<file path="src/rtl/rf_sequencer_if.sv">
// Register bank access bus: two combinational read ports and one write port.
// The sequencer is the master; the bank is the slave.
interface rf_sequencer_if #(
    parameter int ADDR_W = 5,
    parameter int DATA_W = 32
);
    logic [ADDR_W-1:0] rf_raddr1;
    logic [ADDR_W-1:0] rf_raddr2;
    logic [DATA_W-1:0] rf_rdata1;
    logic [DATA_W-1:0] rf_rdata2;
    logic              rf_we;
    logic [ADDR_W-1:0] rf_waddr;
    logic [DATA_W-1:0] rf_wdata;

    modport master (
        output rf_raddr1, rf_raddr2, rf_we, rf_waddr, rf_wdata,
        input  rf_rdata1, rf_rdata2
    );

    modport slave (
        input  rf_raddr1, rf_raddr2, rf_we, rf_waddr, rf_wdata,
        output rf_rdata1, rf_rdata2
    );
endinterface

</file>
<file path="src/rtl/rf_sequencer.sv">
// Four-state (IDLE/READ/EXEC/WB) sequencer: fetches operands from the register
// bank, executes a small MIPS integer subset and writes the result back.
module rf_sequencer #(
    parameter int ADDR_W = 5,
    parameter int DATA_W = 32
) (
    input  logic              clk,
    input  logic              reset,
    input  logic              instr_valid,
    output logic              instr_ready,
    input  logic [31:0]       instr,
    rf_sequencer_if.master    rf,
    output logic              done,
    output logic              illegal,
    output logic [DATA_W-1:0] result
);

    typedef enum logic [1:0] {IDLE, READ, EXEC, WB} state_t;

    state_t            state_q;
    logic [5:0]        op_q;
    logic [20:0]       lo_q;
    logic [DATA_W-1:0] a_q, b_q, result_q, wdata_q;
    logic [ADDR_W-1:0] raddr1_q, raddr2_q, waddr_q;
    logic              ready_q, we_q, done_q, illegal_q;

    logic [4:0]        rt, rd, shamt;
    logic [5:0]        funct;
    logic [15:0]       imm;
    logic              alu_legal;
    logic [DATA_W-1:0] alu_d;
    logic [ADDR_W-1:0] dest_d;

    // rs is only needed for the read address, so it is not kept in lo_q
    assign rt    = lo_q[20:16];
    assign rd    = lo_q[15:11];
    assign shamt = lo_q[10:6];
    assign funct = lo_q[5:0];
    assign imm   = lo_q[15:0];

    always_comb begin
        alu_legal = 1'b1;
        alu_d     = '0;
        dest_d    = ADDR_W'(rd);
        if (op_q == 6'h00) begin
            case (funct)
                6'h20:   alu_d = a_q + b_q;
                6'h22:   alu_d = a_q - b_q;
                6'h24:   alu_d = a_q & b_q;
                6'h25:   alu_d = a_q | b_q;
                6'h2A:   alu_d = {{(DATA_W-1){1'b0}}, $signed(a_q) < $signed(b_q)};
                6'h00:   alu_d = b_q << shamt;
                default: alu_legal = 1'b0;
            endcase
        end else begin
            dest_d = ADDR_W'(rt);
            case (op_q)
                6'h08:   alu_d = a_q + {{(DATA_W-16){imm[15]}}, imm};
                6'h0C:   alu_d = a_q & {{(DATA_W-16){1'b0}}, imm};
                6'h0D:   alu_d = a_q | {{(DATA_W-16){1'b0}}, imm};
                default: alu_legal = 1'b0;
            endcase
        end
    end

    always_ff @(posedge clk) begin
        if (reset) begin
            state_q   <= IDLE;
            op_q      <= '0;
            lo_q      <= '0;
            a_q       <= '0;
            b_q       <= '0;
            result_q  <= '0;
            wdata_q   <= '0;
            raddr1_q  <= '0;
            raddr2_q  <= '0;
            waddr_q   <= '0;
            ready_q   <= 1'b1;
            we_q      <= 1'b0;
            done_q    <= 1'b0;
            illegal_q <= 1'b0;
        end else begin
            case (state_q)
                IDLE: begin
                    if (instr_valid && ready_q) begin
                        op_q     <= instr[31:26];
                        lo_q     <= instr[20:0];
                        raddr1_q <= ADDR_W'(instr[25:21]);
                        raddr2_q <= ADDR_W'(instr[20:16]);
                        ready_q  <= 1'b0;
                        state_q  <= READ;
                    end
                end
                READ: begin
                    a_q     <= rf.rf_rdata1;
                    b_q     <= rf.rf_rdata2;
                    state_q <= EXEC;
                end
                EXEC: begin
                    if (alu_legal) begin
                        result_q <= alu_d;
                    end
                    wdata_q   <= alu_legal ? alu_d : result_q;
                    waddr_q   <= dest_d;
                    we_q      <= alu_legal && (dest_d != '0);
                    done_q    <= 1'b1;
                    illegal_q <= !alu_legal;
                    state_q   <= WB;
                end
                WB: begin
                    wdata_q   <= '0;
                    waddr_q   <= '0;
                    raddr1_q  <= '0;
                    raddr2_q  <= '0;
                    we_q      <= 1'b0;
                    done_q    <= 1'b0;
                    illegal_q <= 1'b0;
                    ready_q   <= 1'b1;
                    state_q   <= IDLE;
                end
                default: state_q <= IDLE;
            endcase
        end
    end

    // An instruction caught in WB by reset must neither write nor retire
    assign rf.rf_we     = we_q && !reset;
    assign done         = done_q && !reset;
    assign illegal      = illegal_q && !reset;
    assign rf.rf_raddr1 = raddr1_q;
    assign rf.rf_raddr2 = raddr2_q;
    assign rf.rf_waddr  = waddr_q;
    assign rf.rf_wdata  = wdata_q;
    assign instr_ready  = ready_q;
    assign result       = result_q;

endmodule

</file>
<file path="src/flat_wrapper.sv">
// flat-port wrapper written by rule: the top's interface ports become plain ports
module rf_sequencer_flat 
#(
    parameter int ADDR_W = 5,
    parameter int DATA_W = 32
)
  (clk, reset, instr_valid, instr_ready, instr, done, illegal, result, rf_rf_raddr1, rf_rf_raddr2, rf_rf_we, rf_rf_waddr, rf_rf_wdata, rf_rf_rdata1, rf_rf_rdata2);
  rf_sequencer_if #(.ADDR_W(ADDR_W), .DATA_W(DATA_W)) rf_i ();
  input  logic clk;
  input  logic reset;
  input  logic instr_valid;
  output logic instr_ready;
  input  logic [31:0] instr;
  output logic done;
  output logic illegal;
  output logic [DATA_W-1:0] result;
  output wire logic [$bits(rf_i.rf_raddr1)-1:0] rf_rf_raddr1;
  output wire logic [$bits(rf_i.rf_raddr2)-1:0] rf_rf_raddr2;
  output wire logic [$bits(rf_i.rf_we)-1:0] rf_rf_we;
  output wire logic [$bits(rf_i.rf_waddr)-1:0] rf_rf_waddr;
  output wire logic [$bits(rf_i.rf_wdata)-1:0] rf_rf_wdata;
  input wire logic [$bits(rf_i.rf_rdata1)-1:0] rf_rf_rdata1;
  input wire logic [$bits(rf_i.rf_rdata2)-1:0] rf_rf_rdata2;
  assign rf_rf_raddr1 = rf_i.rf_raddr1;
  assign rf_rf_raddr2 = rf_i.rf_raddr2;
  assign rf_rf_we = rf_i.rf_we;
  assign rf_rf_waddr = rf_i.rf_waddr;
  assign rf_rf_wdata = rf_i.rf_wdata;
  assign rf_i.rf_rdata1 = rf_rf_rdata1;
  assign rf_i.rf_rdata2 = rf_rf_rdata2;
  rf_sequencer #(.ADDR_W(ADDR_W), .DATA_W(DATA_W)) u_core (.clk(clk), .reset(reset), .instr_valid(instr_valid), .instr_ready(instr_ready), .instr(instr), .rf(rf_i), .done(done), .illegal(illegal), .result(result));
endmodule
</file>
<file path="config.mk">
export PLATFORM = asap7
export DESIGN_NAME = rf_sequencer_flat
export DESIGN_NICKNAME = d
export VERILOG_FILES = /design/src/rtl/rf_sequencer_if.sv /design/src/rtl/rf_sequencer.sv /design/src/flat_wrapper.sv
export SDC_FILE = /design/constraint.sdc
export NUM_CORES = 1
export LEC_CHECK = 0
export BUFFER_PORTS_ARGS = -buffer_cell BUFx2_ASAP7_75t_R
export CAP_MARGIN = 20
export CELL_PAD_IN_SITES_DETAIL_PLACEMENT = 0
export CELL_PAD_IN_SITES_GLOBAL_PLACEMENT = 1
export CORE_MARGIN = 1
export CORE_UTILIZATION = 40
export CORNER = WC
export CTS_BUF_LIST = BUFx2_ASAP7_75t_R
export CTS_CLUSTER_DIAMETER = 25
export DETAILED_ROUTE_END_ITERATION = 12
export GPL_ROUTABILITY_DRIVEN = 0
export PLACE_DENSITY = 0.82
export RECOVER_POWER = 100
export SYNTH_ARGS = -nofsm -noshare
export SYNTH_HDL_FRONTEND = slang
export SYNTH_SLANG_ARGS = --single-unit
</file>
<file path="constraint.sdc">
# times in ps, capacitances in fF
create_clock -name clk -period 1160 [get_ports clk]
set_clock_uncertainty 20 [all_clocks]
set_input_delay 58 -clock clk [delete_from_list [all_inputs] [get_ports clk]]
set_output_delay 58 -clock clk [all_outputs]
set_load 5 [all_outputs]
</file>
# Word level (Yosys, flattened, before mapping)
# Cells that the tools add are included.
# totals
word_cells,73
regBits,176
output_inout_bits,83
# classes
mux,21
reduce_logical,17
n_eq_ne,12
n_addsub,3
order_cmp,1
n_bitwise,4
shift,1
# op_table
operator,count
32-bit case mux with 6 select lines,1
32-bit case mux with 3 select lines,1
32-bit adder,2
32-bit two-way mux,2
32-bit case mux with 2 select lines,1
32-bit by 16-bit bitwise AND with 32-bit output,1
32-bit bitwise AND,1
32-bit < comparator,1
32-bit by 16-bit bitwise OR with 32-bit output,1
32-bit bitwise OR,1
32-bit by 5-bit << shifter with 32-bit output,1
32-bit subtractor,1
6-bit equality test (second input constant),5
5-bit case mux with 2 select lines,3
6-bit by 4-bit equality test with 1-bit output (second input constant),3
5-bit two-way mux,3
6-bit zero test,2
1-bit case mux with 2 select lines,4
2-bit case mux with 4 select lines,1
6-bit OR reduction,1
1-bit logical AND,5
5-bit nonzero test,1
2-bit equality test (second input constant),2
1-bit two-way mux,4
8 further kinds,11

# Longest topological paths before layout
# Gate-level depths: netlist (run 1).
# depth
ltp_word,6
depth_mapped,14
ltp_nobuf,13

# Worst setup path before layout (run 1)
# Ideal clock, no wire load.
# synth_timing
kind,reg2reg
startpoint,register u_core.a_q[1]
endpoint,"register u_core.result_q[28], in the netlist u_core.result[28]"
period_less_slack_ps,790.2
n_path_buf,1
t_arrival_ps,740.4
stages_incl_launch_ff,14
required_ps,1110.2
setup_slack_ps,369.8
path_cell_list,DFFHQNx1 > BUFx2 > INVx1 > FAx1 > MAJx2 > MAJx2 > OA211x2 > OA21x2 > OR4x1 > OA211x2 > OR4x1 > OA211x2 > AO221x1 > AOI221x1
# synth_via
elab_chain_len,4
word_cells_on_any_way,7
classes_between,add/sub: 3; mux: 4
# synth_rtl
element,line,source
"start, declared",rf_sequencer.sv:23,"logic [DATA_W-1:0] a_q, b_q, result_q, wdata_q;"
"start signal, assigned",rf_sequencer.sv:95,a_q <= rf.rf_rdata1;
32-bit subtractor (tied with other cells),rf_sequencer.sv:48,6'h22: alu_d = a_q - b_q;
32-bit case mux with 6 select lines or 32-bit case mux with 3 select lines (tied branches),"rf_sequencer.sv:46, rf_sequencer.sv:57",
32-bit two-way mux *,rf_sequencer.sv:45,if (op_q == 6'h00) begin
32-bit two-way mux *,rf_sequencer.sv:100,if (alu_legal) begin
"end signal, assigned",rf_sequencer.sv:101,result_q <= alu_d;
"end, declared",rf_sequencer.sv:23,
# Every way passes the cells marked *; elsewhere a longest branch is shown, timed or not.
# A chain may end at the register's enable or synchronous reset.

# Worst setup path after layout (run 1)
# layout_timing
startpoint,register u_core.lo_q[7]
endpoint,"register u_core.wdata_q[21], in the netlist u_core.rf.rf_wdata[21]"
# layout_via
elab_chain_len,5
word_cells_on_any_way,7
classes_between,add/sub: 1; shift: 1; mux: 5
# layout_rtl
element,line,source
"start, declared",rf_sequencer.sv:22,logic [20:0] lo_q;
"start signal, assigned",rf_sequencer.sv:87,lo_q <= instr[20:0];
32-bit adder or 32-bit by 5-bit << shifter with 32-bit output (tied branches),"rf_sequencer.sv:58, rf_sequencer.sv:52",
32-bit case mux with 3 select lines or 32-bit case mux with 6 select lines (tied branches),"rf_sequencer.sv:57, rf_sequencer.sv:46",
32-bit two-way mux *,rf_sequencer.sv:45,
32-bit two-way mux *,--,
32-bit case mux with 2 select lines *,rf_sequencer.sv:83,case (state_q)
"end signal, assigned",rf_sequencer.sv:103,wdata_q <= alu_legal ? alu_d : result_q;
"end, declared",rf_sequencer.sv:23,
# Marked as above.

==> flow_summary.yaml, run 1 <==
setup_path:
  timing.critical_path.from: "u_core.lo_q[7]$_SDFFE_PP0P_"
  worst-endpoint-arrival_ps: 1066
  count_of_cell_instances_traversed_by_the_critical_path: 11
  critical_path.endpoint: "u_core.rf.rf_wdata[21]$_SDFFE_PP0P_"
  cpMostUsedCell: "AO21x1"
  worst_path_dominant_cell_family: "compound AO/OA/AOI/OAI gates"
  crit_path_max_fanout: 57
  slowest_stage: "DFFHQNx3"
  worst_r2r_endpoint: "u_core.rf.rf_wdata[21]$_SDFFE_PP0P_"
  path_class: "register to register"
  r2r_cells: 11
  setup.worst_path.end_class: "register"
  critical_path_required_ps: 1298
  max_stage_delay_ps: 211
  rrSetupSlack_ps: 233
  path_buf_inv: 1
  rr_startpoint: "u_core.lo_q[7]$_SDFFE_PP0P_"
  worst_setup_path_start_kind: "register"
  worstPathCellList: "BUFx2 > NAND2x1 > OA211x2 > OA21x2 > AO21x1 > AO21x1 > AO222x2 > OR5x1 > AO31x2 > AO221x1 > AO32x1"
die:
  design.core.area_sq_um: 663.5
  chipWidth_um: 27.91
  initial_core_util: 0.4046
  die_h_um: 27.91
  row_count: 95
  num_io_pins: 182
  die-area_sq_um: 778.7
yosys:
  netlist-cell-type-count: 45
  async_set_or_reset_register_ratio_after_synthesis: 0
  ys_seq_elements: 176
  mappedNetlistNets: 2443
  netlist_instances: 2342
  yosys_warnings: 1
  syn_std_cell_area_sq_um: 268.5
  yosys_most_used_dff: "DFFHQNx1"
  postSynthAreaPerCell_sq_um: 0.1146
  synth_seq_area_share: 0.1912
sta:
  max_slew_margin: -0.3677
  grt_setup_unrepaired: "false"
  tightestPinTransition_ps: 437.7
  timing.final.max_slew_violations: 130
  max_freq_mhz: 1079
  finalHoldViolations: 0
  postLayoutSetupSlackWorst_ps: 232.8
  finalWorstPathRequiredPeriod_ps: 927.2
  min_period_over_period: 0.7993
  finalSetupViolCount: 0
  setup_total_negative_slack_ps: 0
cts:
  clkSlewWorstSetupHoldPaths_ps: 98
  cts_max_path_buffers: 2
  tritoncts_num_sinks: 176
  clockRootBuffer: "BUFx2"
  worst_skew_pair.late_latency_ps: 176
  htree_levels: 4
  cts_resized: 0
  tritoncts: "built"
  numCtsBuffers: 17
routing:
  final_antenna_net_count: 0
  totalWireLength_mm: 8.567
  drt-wirelength-per-cell_um: 2.841
  initialDrtViolationCount: 658
  drc: 0
  vias: 24880
  drtPass1Iterations: 4
  via_per_inst: 8.248
final_layout:
  finalNonFillerCells: 3016
  n_antenna_cell: 0
  nets: 2866
  layout-area-overhead-vs-synth_pct: 15.54
  post_route_cells_drive_above_1_share: 0.5630
pwr:
  static-leakage-power_uw: 4.091
  power_density_mw_per_mm2: 2072
  vdd_ir_drop_max_mv: 0.8607
outcome:
  run_status: "finished with violations"
  violations: "max-slew violations"
placement:
  dp_hpwl_mm: 6.471
  post-place-cells: 2501
  io_buffer_count: 181
  pre_cts_slack_ps: 307.3
grt:
  grt_max_degree: 69
  first_global_vias: 21600
  grt_first_pass_wirelength_mm: 12.22
  grt.total_usage: 0.1273
  globalRoute.totalOverflow: 0
min_path:
  min-delay-path-class: "input port to register"
flow_run:
  max_cap_viol_count: 0
sequential cells by signal (all words and copies together), names as in the netlist, 2 cells and up:
| register | cells |
|---|---|
| u_core.lo_q | 21 |
| u_core.rf.rf_raddr1 | 5 |
| u_core.state_q | 2 |
| u_core.result | 32 |
| u_core.a_q | 32 |
| u_core.op_q | 6 |
| u_core.rf.rf_raddr2 | 5 |
| u_core.b_q | 32 |
| u_core.rf.rf_waddr | 5 |
| u_core.rf.rf_wdata | 32 |
final cells by class:
class | count | area, sq um
inverter | 204 | 8.952
sequential | 176 | 51.41
clock inverter | 15 | 4.126
fill | 3499 | 353.3
timing repair buffer | 704 | 51.37
tap | 238 | 6.940
multi-input combinational | 1662 | 186.2
clock buffer | 17 | 1.239
synthesized netlist by cell type, types with 2 or more instances:
cell type / instances / area, sq um
AOI22x1: 8 / 1.166
MAJx2: 75 / 9.842
AO21x1: 201 / 17.58
XNOR2x2: 77 / 12.35
OA222x2: 24 / 4.199
AND5x1: 6 / 0.6998
BUFx3: 5 / 0.4374
AND3x1: 65 / 5.686
NAND2x1: 127 / 11.11
OR2x2: 91 / 7.961
OAI22x1: 17 / 2.479
AOI21x1: 19 / 2.216
AOI221x1: 9 / 1.837
INVx1: 204 / 8.923
OR4x1: 30 / 3.062
OAI21x1: 53 / 6.182
AOI211x1: 6 / 1.050
AO222x2: 14 / 2.449
XNOR2x1: 3 / 0.5249
OR4x2: 3 / 0.3499
AND4x1: 24 / 2.449
NOR2x1: 53 / 4.636
BUFx2: 293 / 21.36
OA221x2: 2 / 0.4666
OA31x2: 9 / 1.968
AO32x1: 31 / 3.616
OA211x2: 206 / 24.03
AO31x2: 4 / 0.9331
OR3x1: 93 / 8.136
OA22x2: 17 / 2.479
FAx1: 2 / 0.4082
NAND3x1: 5 / 0.8019
NOR3x1: 11 / 1.764
AO211x2: 8 / 1.866
AO221x1: 39 / 5.686
AND2x2: 112 / 9.798
AO22x1: 31 / 4.068
OA21x2: 126 / 12.86
OR5x1: 7 / 0.8165
XOR2x2: 52 / 8.340
DFFHQNx1: 176 / 51.32
cell usage in the layout, fill, tap and decap left out, types with 6 or more instances in the layout:
cell and instances:
OA222x2 24, AOI21x1 19, AO221x1 39, OR4x1 30, INVx1 203, DFFHQNx1 171
AND4x1 24, XOR2x2 52, AND5x1 6, NOR2x1 53, OA21x2 126, OA22x2 17
AO22x1 31, OR3x1 93, XNOR2x2 77, AOI221x1 9, OAI21x1 53, OA31x2 9
AOI211x1 6, MAJx2 75, OAI22x1 17, NOR3x1 11, BUFx2 718, OR2x2 91
NAND2x1 127, AO222x2 14, OR5x1 7, AND2x2 112, AO32x1 31, AO211x2 8
AOI22x1 8, OA211x2 206, AND3x1 65, AO21x1 201
worst reg2reg max path, stage delays in order (launching register included):
cell and delay, ps:
DFFHQNx3 211, BUFx2 181, NAND2x1 55, OA211x2 73, OA21x2 39, AO21x1 37, AO21x1 34, AO222x2 71
OR5x1 67, AO31x2 35, AO221x1 50, AO32x1 48
through the flow:
stage                     hold WS (ps)  utilization  total power (uW)  area [sq um]
after global routing             3.254       0.4675             660.6         310.2
after detailed placement         58.06       0.4067             527.7         269.8
after CTS                       0.5037       0.4589             632.2         304.4
after floorplan                  54.12            -             487.2         268.5
final                            24.00       0.4675             642.6         310.2
after global placement           56.77       0.4067             525.3         269.8
report_power, final:
| part | internal, uW | switching [uW] |
|---|---|---|
| combinational | 184 | 182 |
| sequential | 159 | 26.5 |
| clock | 22.9 | 64.1 |
| total | 366 | 273 |
layer usage:
metal  GRT usage  wire [um]  vias up
M3        0.2530       4073     2009
M1             -          -     9187
M5       0.02663        227        6
M7             0          0        -
M4       0.04312       1204      209
M6             0         10        0
M2        0.2971       3051    13460
worst min-delay path by stage:
stage / slack [ps] / cells after the start / startpoint / endpoint
3_5_place_dp: 58 / 1 / u_core.rf.rf_wdata[0]$_SDFFE_PP0P_ / u_core.rf.rf_wdata[0]$_SDFFE_PP0P_
5_1_grt: 3 / 8 / instr[20] / u_core.rf.rf_raddr2[4]$_SDFFE_PP0P_
4_1_cts: 0.5 / 6 / rf_rf_rdata2[26] / u_core.b_q[26]$_SDFFE_PP0P_
2_1_floorplan: 54 / 1 / u_core.rf.rf_wdata[25]$_SDFFE_PP0P_ / u_core.rf.rf_wdata[25]$_SDFFE_PP0P_
6_report: 24 / 7 / rf_rf_rdata1[27] / u_core.a_q[27]$_SDFFE_PP0P_
3_3_place_gp: 57 / 1 / u_core.result[17]$_SDFFE_PP0P_ / u_core.result[17]$_SDFFE_PP0P_
repair_timing:
| action | in CTS | in global routing |
|---|---|---|
| setup buffers | 0 | 0 |
| hold buffers | 401 | 82 |
| endpoints found under the hold margin | 125 | 83 |
cell families after synthesis:
| group | Yosys count | share of synthesized area |
|---|---|---|
| adders and majority gates | 77 | 0.03818 |
| AOI/OAI and AO/OA | 826 | 0.3629 |
| and+or+nand+nor | 627 | 0.2133 |
| buffers and inverters | 504 | 0.1154 |
| xor gates and xnor gates | 132 | 0.07902 |
| DFF | 176 | 0.1912 |
Note: power is estimated with default switching activity, not from simulation.
==> run 2, diff against run 1 <==
Settings changed: PLACE_DENSITY 0.82 to 0.85.
Clock period 1160 ps to 792 ps, I/O delays scaled along.
==> flow_summary.yaml, run 2 (synthesis results as in run 1) <==
min_path:
  hold_end: "u_core.a_q[12]$_SDFFE_PP0P_"
  min-delay-path-class: "input port to register"
  min_path_cells: 7
  hold_path.startpoint: "rf_rf_rdata1[12]"
outcome:
  violations: "max-slew violations"
  run_status: "finished with violations"
setup_path:
  worst-endpoint-arrival_ps: 905
  rrSetupSlack_ps: 11
  slowest_stage: "DFFHQNx1"
  worst_r2r_endpoint: "u_core.result[28]$_SDFFE_PP0P_"
  worst_path_dominant_cell_family: "compound AO/OA/AOI/OAI gates"
  critical_path_required_ps: 916
  setup.worst_path.end_class: "register"
  worst_setup_path_start_kind: "register"
  rr_startpoint: "u_core.b_q[0]$_SDFFE_PP0P_"
  path_buf_inv: 0
  max_stage_delay_ps: 113
  crit_path_max_fanout: 4
  r2r_cells: 12
  worstPathCellList: "NOR2x1 > FAx1 > MAJx2 > MAJx2 > OA211x2 > OA21x2 > OR4x1 > OA211x2 > OR4x1 > OA211x2 > AO221x1 > AOI221x1"
  cpMostUsedCell: "OA211x2"
  path_class: "register to register"
placement:
  dp_hpwl_mm: 6.765
  post_dp_cell_area_sq_um: 275.5
  io_buffer_count: 181
final_layout:
  fill_cell_total_of_the_finished_layout: 3518
  final_design_area_no_fill_sq_um: 317.8
  n_antenna_cell: 0
  post_route_cells_drive_above_1_share: 0.5810
  mostFrequentLayoutCells: "BUFx2, OA211x2, INVx1"
  nets: 2983
  final_common_cell: "BUFx2"
  layout-area-overhead-vs-synth_pct: 18.39
routing:
  initialDrtViolationCount: 766
  drc: 0
  via_per_inst: 8.157
  totalWireLength_mm: 8.666
  drtPass1Iterations: 4
  drt-wirelength-per-cell_um: 2.766
  final_antenna_net_count: 0
  vias: 25560
sta:
  finalWorstPathRequiredPeriod_ps: 780.7
  tightestPinTransition_ps: 390.2
  finalHoldViolations: 0
  finalSetupViolCount: 0
  grt_setup_unrepaired: "false"
  max_slew_margin: -0.2194
  setup_total_negative_slack_ps: 0
  timing.final.max_slew_violations: 61
  max_freq_mhz: 1281
  min_period_over_period: 0.9857
die:
  design.core.area_sq_um: 663.5
  die-area_sq_um: 778.7
  row_count: 95
  initial_core_util: 0.4046
  num_io_pins: 182
  chipWidth_um: 27.91
  die_h_um: 27.91
cts:
  tritoncts: "built"
  numCtsBuffers: 17
  worst_skew_pair.late_latency_ps: 168
  htree_levels: 4
  cts_max_path_buffers: 2
  tritoncts_num_sinks: 176
  clockRootBuffer: "BUFx2"
  clkSlewWorstSetupHoldPaths_ps: 75
pwr:
  power_density_mw_per_mm2: 2965
  vdd_ir_drop_max_mv: 1.304
  static-leakage-power_uw: 4.255
grt:
  m4_usage: 0.04511
  gr-usage-m2: 0.2940
  grt_first_pass_wirelength_mm: 12.53
  grt.total_usage: 0.1298
  grt.m3_usage: 0.2634
  grt_max_degree: 61
  first_global_vias: 22430
  globalRoute.totalOverflow: 0
  global_route.peak_usage_layer: "M2"
flow_run:
  max_cap_viol_count: 0
==> run 2: cell count changes in the layout (fill, tap and decap cells not counted) <==
cell,change
BUFx6f,+4
BUFx5,+2
CKINVDCx9p33,-2
DFFHQNx2,+1
BUFx3,+7
CKINVDCx5p33,+2
INVx6,+3
INVx2,+1
CKINVDCx8,-2
CKINVDCx6p67,-3
DFFHQNx1,-1
BUFx2,+105
==> run 2: cell type report <==
class,instances,area (sq um),area share
multi-input combinational,1662,186.2,0.5857
timing repair buffer,821,60.38,0.1900
sequential,176,51.42,0.1618
inverter,204,8.952,0.02817
tap,238,6.940,0.02184
clock inverter,14,2.668,0.008395
clock buffer,18,1.312,0.004129
==> run 2: metal layers <==
layer,wire length (um),part of all wire,vias to the layer above
M1,-,-,9423
M2,2905,0.34,13590
M3,4163,0.48,2258
M4,1318,0.15,262
M5,257,0.030,18
M6,21,0.0024,0
M7,0,0,-
==> run 2: worst register-to-register path, delay by kind of cell (launching register included) <==
kind / cells / stage delay, ps
compound gates: 6 / 308
flops: 1 / 113
fa+ha+maj: 3 / 158
simple gates: 3 / 162
==> run 2: through the flow <==
| stage | total power, uW | hold WS [ps] | cells | worst slack [ps] | util |
|---|---|---|---|---|---|
| final | 942.5 | 20.58 | 3133 | 11.29 | 0.4790 |
| after global routing | 966.9 | 0.1012 | 3133 | 1.322 | 0.4790 |
| after CTS | 929.0 | 0.1829 | 3100 | 14.67 | 0.4756 |
| after detailed placement | 781.1 | 57.01 | 2573 | 23.95 | 0.4152 |
| after global placement | 776.8 | 57.11 | 2573 | 36.08 | 0.4152 |
| after floorplan | 711.8 | 53.64 | 2342 | 1.770 | - |
==> run 2: worst max path at each step <==
stage / start / end / slack (ps) / cells after the start
3_5_place_dp: u_core.b_q[0]$_SDFFE_PP0P_ / u_core.result[28]$_SDFFE_PP0P_ / 24 / 12
3_3_place_gp: u_core.b_q[0]$_SDFFE_PP0P_ / u_core.result[28]$_SDFFE_PP0P_ / 36 / 12
4_1_cts: u_core.b_q[0]$_SDFFE_PP0P_ / u_core.result[28]$_SDFFE_PP0P_ / 15 / 12
6_report: u_core.b_q[0]$_SDFFE_PP0P_ / u_core.result[28]$_SDFFE_PP0P_ / 11 / 12
2_1_floorplan: u_core.a_q[1]$_SDFFE_PP0P_ / u_core.result[28]$_SDFFE_PP0P_ / 2 / 13
5_1_grt: u_core.b_q[0]$_SDFFE_PP0P_ / u_core.result[28]$_SDFFE_PP0P_ / 1 / 12
==> run 2: what timing repair did <==
| action | 4_1_cts | 5_1_grt |
|---|---|---|
| hold buffers | 495 | 32 |
| hold endpoints to repair | 116 | 32 |
| setup buffers | 0 | 1 |
| setup endpoints to repair | 0 | 3 |
| gates resized for setup | 0 | 1 |
==> run 2: power breakdown <==
part / internal (uW) / switching [uW] / total, uW
clock network: 29.6 / 85.7 / 115
logic: 279 / 285 / 568
registers: 233 / 25.7 / 259
total: 542 / 396 / 943
==> run 3, diff against run 2 <==
Settings changed: CORE_UTILIZATION 40 to 44, PLACE_DENSITY 0.85 to 0.91.
==> flow_summary.yaml, run 3 (synthesis results as in run 1) <==
cts:
  tritoncts_num_sinks: 176
  cts_max_path_buffers: 2
  htree_levels: 4
  clkSlewWorstSetupHoldPaths_ps: 92
  tritoncts: "built"
  clockRootBuffer: "BUFx2"
  numCtsBuffers: 17
  worst_skew_pair.late_latency_ps: 166
  postCtsSetupRepairBufs: 0
grt:
  grt.total_usage: 0.1401
  first_global_vias: 22400
  globalRoute.totalOverflow: 0
  grt_first_pass_wirelength_mm: 12.43
  grt_max_degree: 58
setup_path:
  max_stage_delay_ps: 113
  worst_setup_path_start_kind: "register"
  rr_startpoint: "u_core.b_q[0]$_SDFFE_PP0P_"
  slowest_stage: "DFFHQNx1"
  cpMostUsedCell: "OA211x2"
  crit_path_max_fanout: 4
  worst-endpoint-arrival_ps: 902
  setup.worst_path.end_class: "register"
  worst_r2r_endpoint: "u_core.result[28]$_SDFFE_PP0P_"
  path_class: "register to register"
  rrSetupSlack_ps: 13
  r2r_cells: 12
  worstPathCellList: "NOR2x1 > FAx1 > MAJx2 > MAJx2 > OA211x2 > OA21x2 > OR4x1 > OA211x2 > OR4x1 > OA211x2 > AO221x1 > AOI221x1"
  critical_path_required_ps: 915
die:
  die_h_um: 26.70
  row_count: 91
  die-area_sq_um: 712.9
  design.core.area_sq_um: 605.0
  chipWidth_um: 26.70
  num_io_pins: 182
  initial_core_util: 0.4437
final_layout:
  n_antenna_cell: 0
  nets: 2971
  layout-area-overhead-vs-synth_pct: 17.66
  fill_cell_total_of_the_finished_layout: 3084
  final_common_cell: "BUFx2"
  post_route_cells_drive_above_1_share: 0.5789
  multi_input_comb_area_sq_um: 186.2
  mostFrequentLayoutCells: "BUFx2, OA211x2, INVx1"
  combined_flip_flop_and_latch_cell_area_sq_um: 51.41
pwr:
  vdd_ir_drop_max_mv: 1.112
  static-leakage-power_uw: 4.235
  power_density_mw_per_mm2: 3000
sta:
  max_slew_margin: 0.06114
  timing.final.max_slew_violations: 0
  setup_total_negative_slack_ps: 0
  finalWorstPathRequiredPeriod_ps: 778.6
  finalHoldViolations: 0
  finalSetupViolCount: 0
  postLayoutSetupSlackWorst_ps: 13.45
  grt_setup_unrepaired: "false"
  min_period_over_period: 0.9830
  max_freq_mhz: 1284
  tightestPinTransition_ps: 300.4
routing:
  initialDrtViolationCount: 859
  via_per_inst: 8.422
  final_antenna_net_count: 0
  drc: 0
  drtPass1Iterations: 6
  drt-wirelength-per-cell_um: 2.794
  vias: 25810
  totalWireLength_mm: 8.565
min_path:
  hold_end: "u_core.a_q[3]$_SDFFE_PP0P_"
  min_path_cells: 7
  min-delay-path-class: "input port to register"
  hold_path.startpoint: "rf_rf_rdata1[3]"
flow_run:
  max_cap_viol_count: 0
outcome:
  run_status: "finished clean"
placement:
  pre_cts_slack_ps: 41.43
  dp_hpwl_mm: 6.648
  io_buffer_count: 181
[run 3: cell types whose count changed in the layout (fill, tap and decap cells not counted), sizes merged]
| cell | change |
|---|---|
| BUF | -12 |
| CKINVDC | +3 |
| INV | -3 |
[run 3: layout make-up]
cell class                 count  share of cell area
multi-input combinational   1662              0.5893
timing repair buffer         809              0.1879
sequential                   176              0.1628
inverter                     204             0.02834
tap                          182             0.01680
clock inverter                14             0.01075
clock buffer                  18            0.004154
[run 3: what timing repair did]
action                    CTS  global route
resized for setup           0             0
hold buffers              489            32
hold endpoints to repair  123            32
[run 3: metrics by stage]
step	utilization	total power [uW]	hold WS, ps	instances	cell area [sq um]
after floorplan	-	711.8	53.64	2342	268.5
after global placement	0.4518	772.8	56.30	2512	273.3
after detailed placement	0.4518	777.4	57.13	2512	273.3
after CTS	0.5185	932.4	2.354	3033	313.7
after global routing	0.5221	972.0	0.1138	3065	315.9
final	0.5221	947.6	19.23	3065	315.9
[run 3: per-layer routing]
metal	vias up	global-route usage	part of all wire	routed length (um)
M6	2	0	0.0022	19
M1	9398	-	-	-
M5	12	0.02689	0.025	211
M2	13700	0.3151	0.32	2771
M4	255	0.05591	0.17	1444
M3	2443	0.2830	0.48	4111
M7	-	0.001024	0.00070	6
[run 3: worst max-delay path: cells and delay by family, from the launching register on]
family / cells / cell delay [ps]
AO/OA/AOI/OAI: 6 / 306
AND/OR/NAND/NOR: 3 / 160
adder cells (fa/ha/maj): 3 / 154
flip-flops: 1 / 113
[run 3: worst max path at each step]
stage	startpoint	end	slack, ps
floorplan	u_core.a_q[1]$_SDFFE_PP0P_	u_core.result[28]$_SDFFE_PP0P_	2
global placement	u_core.b_q[0]$_SDFFE_PP0P_	u_core.result[28]$_SDFFE_PP0P_	51
detailed placement	u_core.b_q[0]$_SDFFE_PP0P_	u_core.result[28]$_SDFFE_PP0P_	41
CTS	u_core.b_q[0]$_SDFFE_PP0P_	u_core.result[28]$_SDFFE_PP0P_	19
global route	u_core.b_q[0]$_SDFFE_PP0P_	u_core.result[28]$_SDFFE_PP0P_	5
finish	u_core.b_q[0]$_SDFFE_PP0P_	u_core.result[28]$_SDFFE_PP0P_	13
[run 3: power breakdown]
| part | internal, uW | switching [uW] | total [uW] |
|---|---|---|---|
| sequential | 233 | 28.4 | 262 |
| combinational | 278 | 282 | 563 |
| clock | 31.8 | 90.7 | 123 |
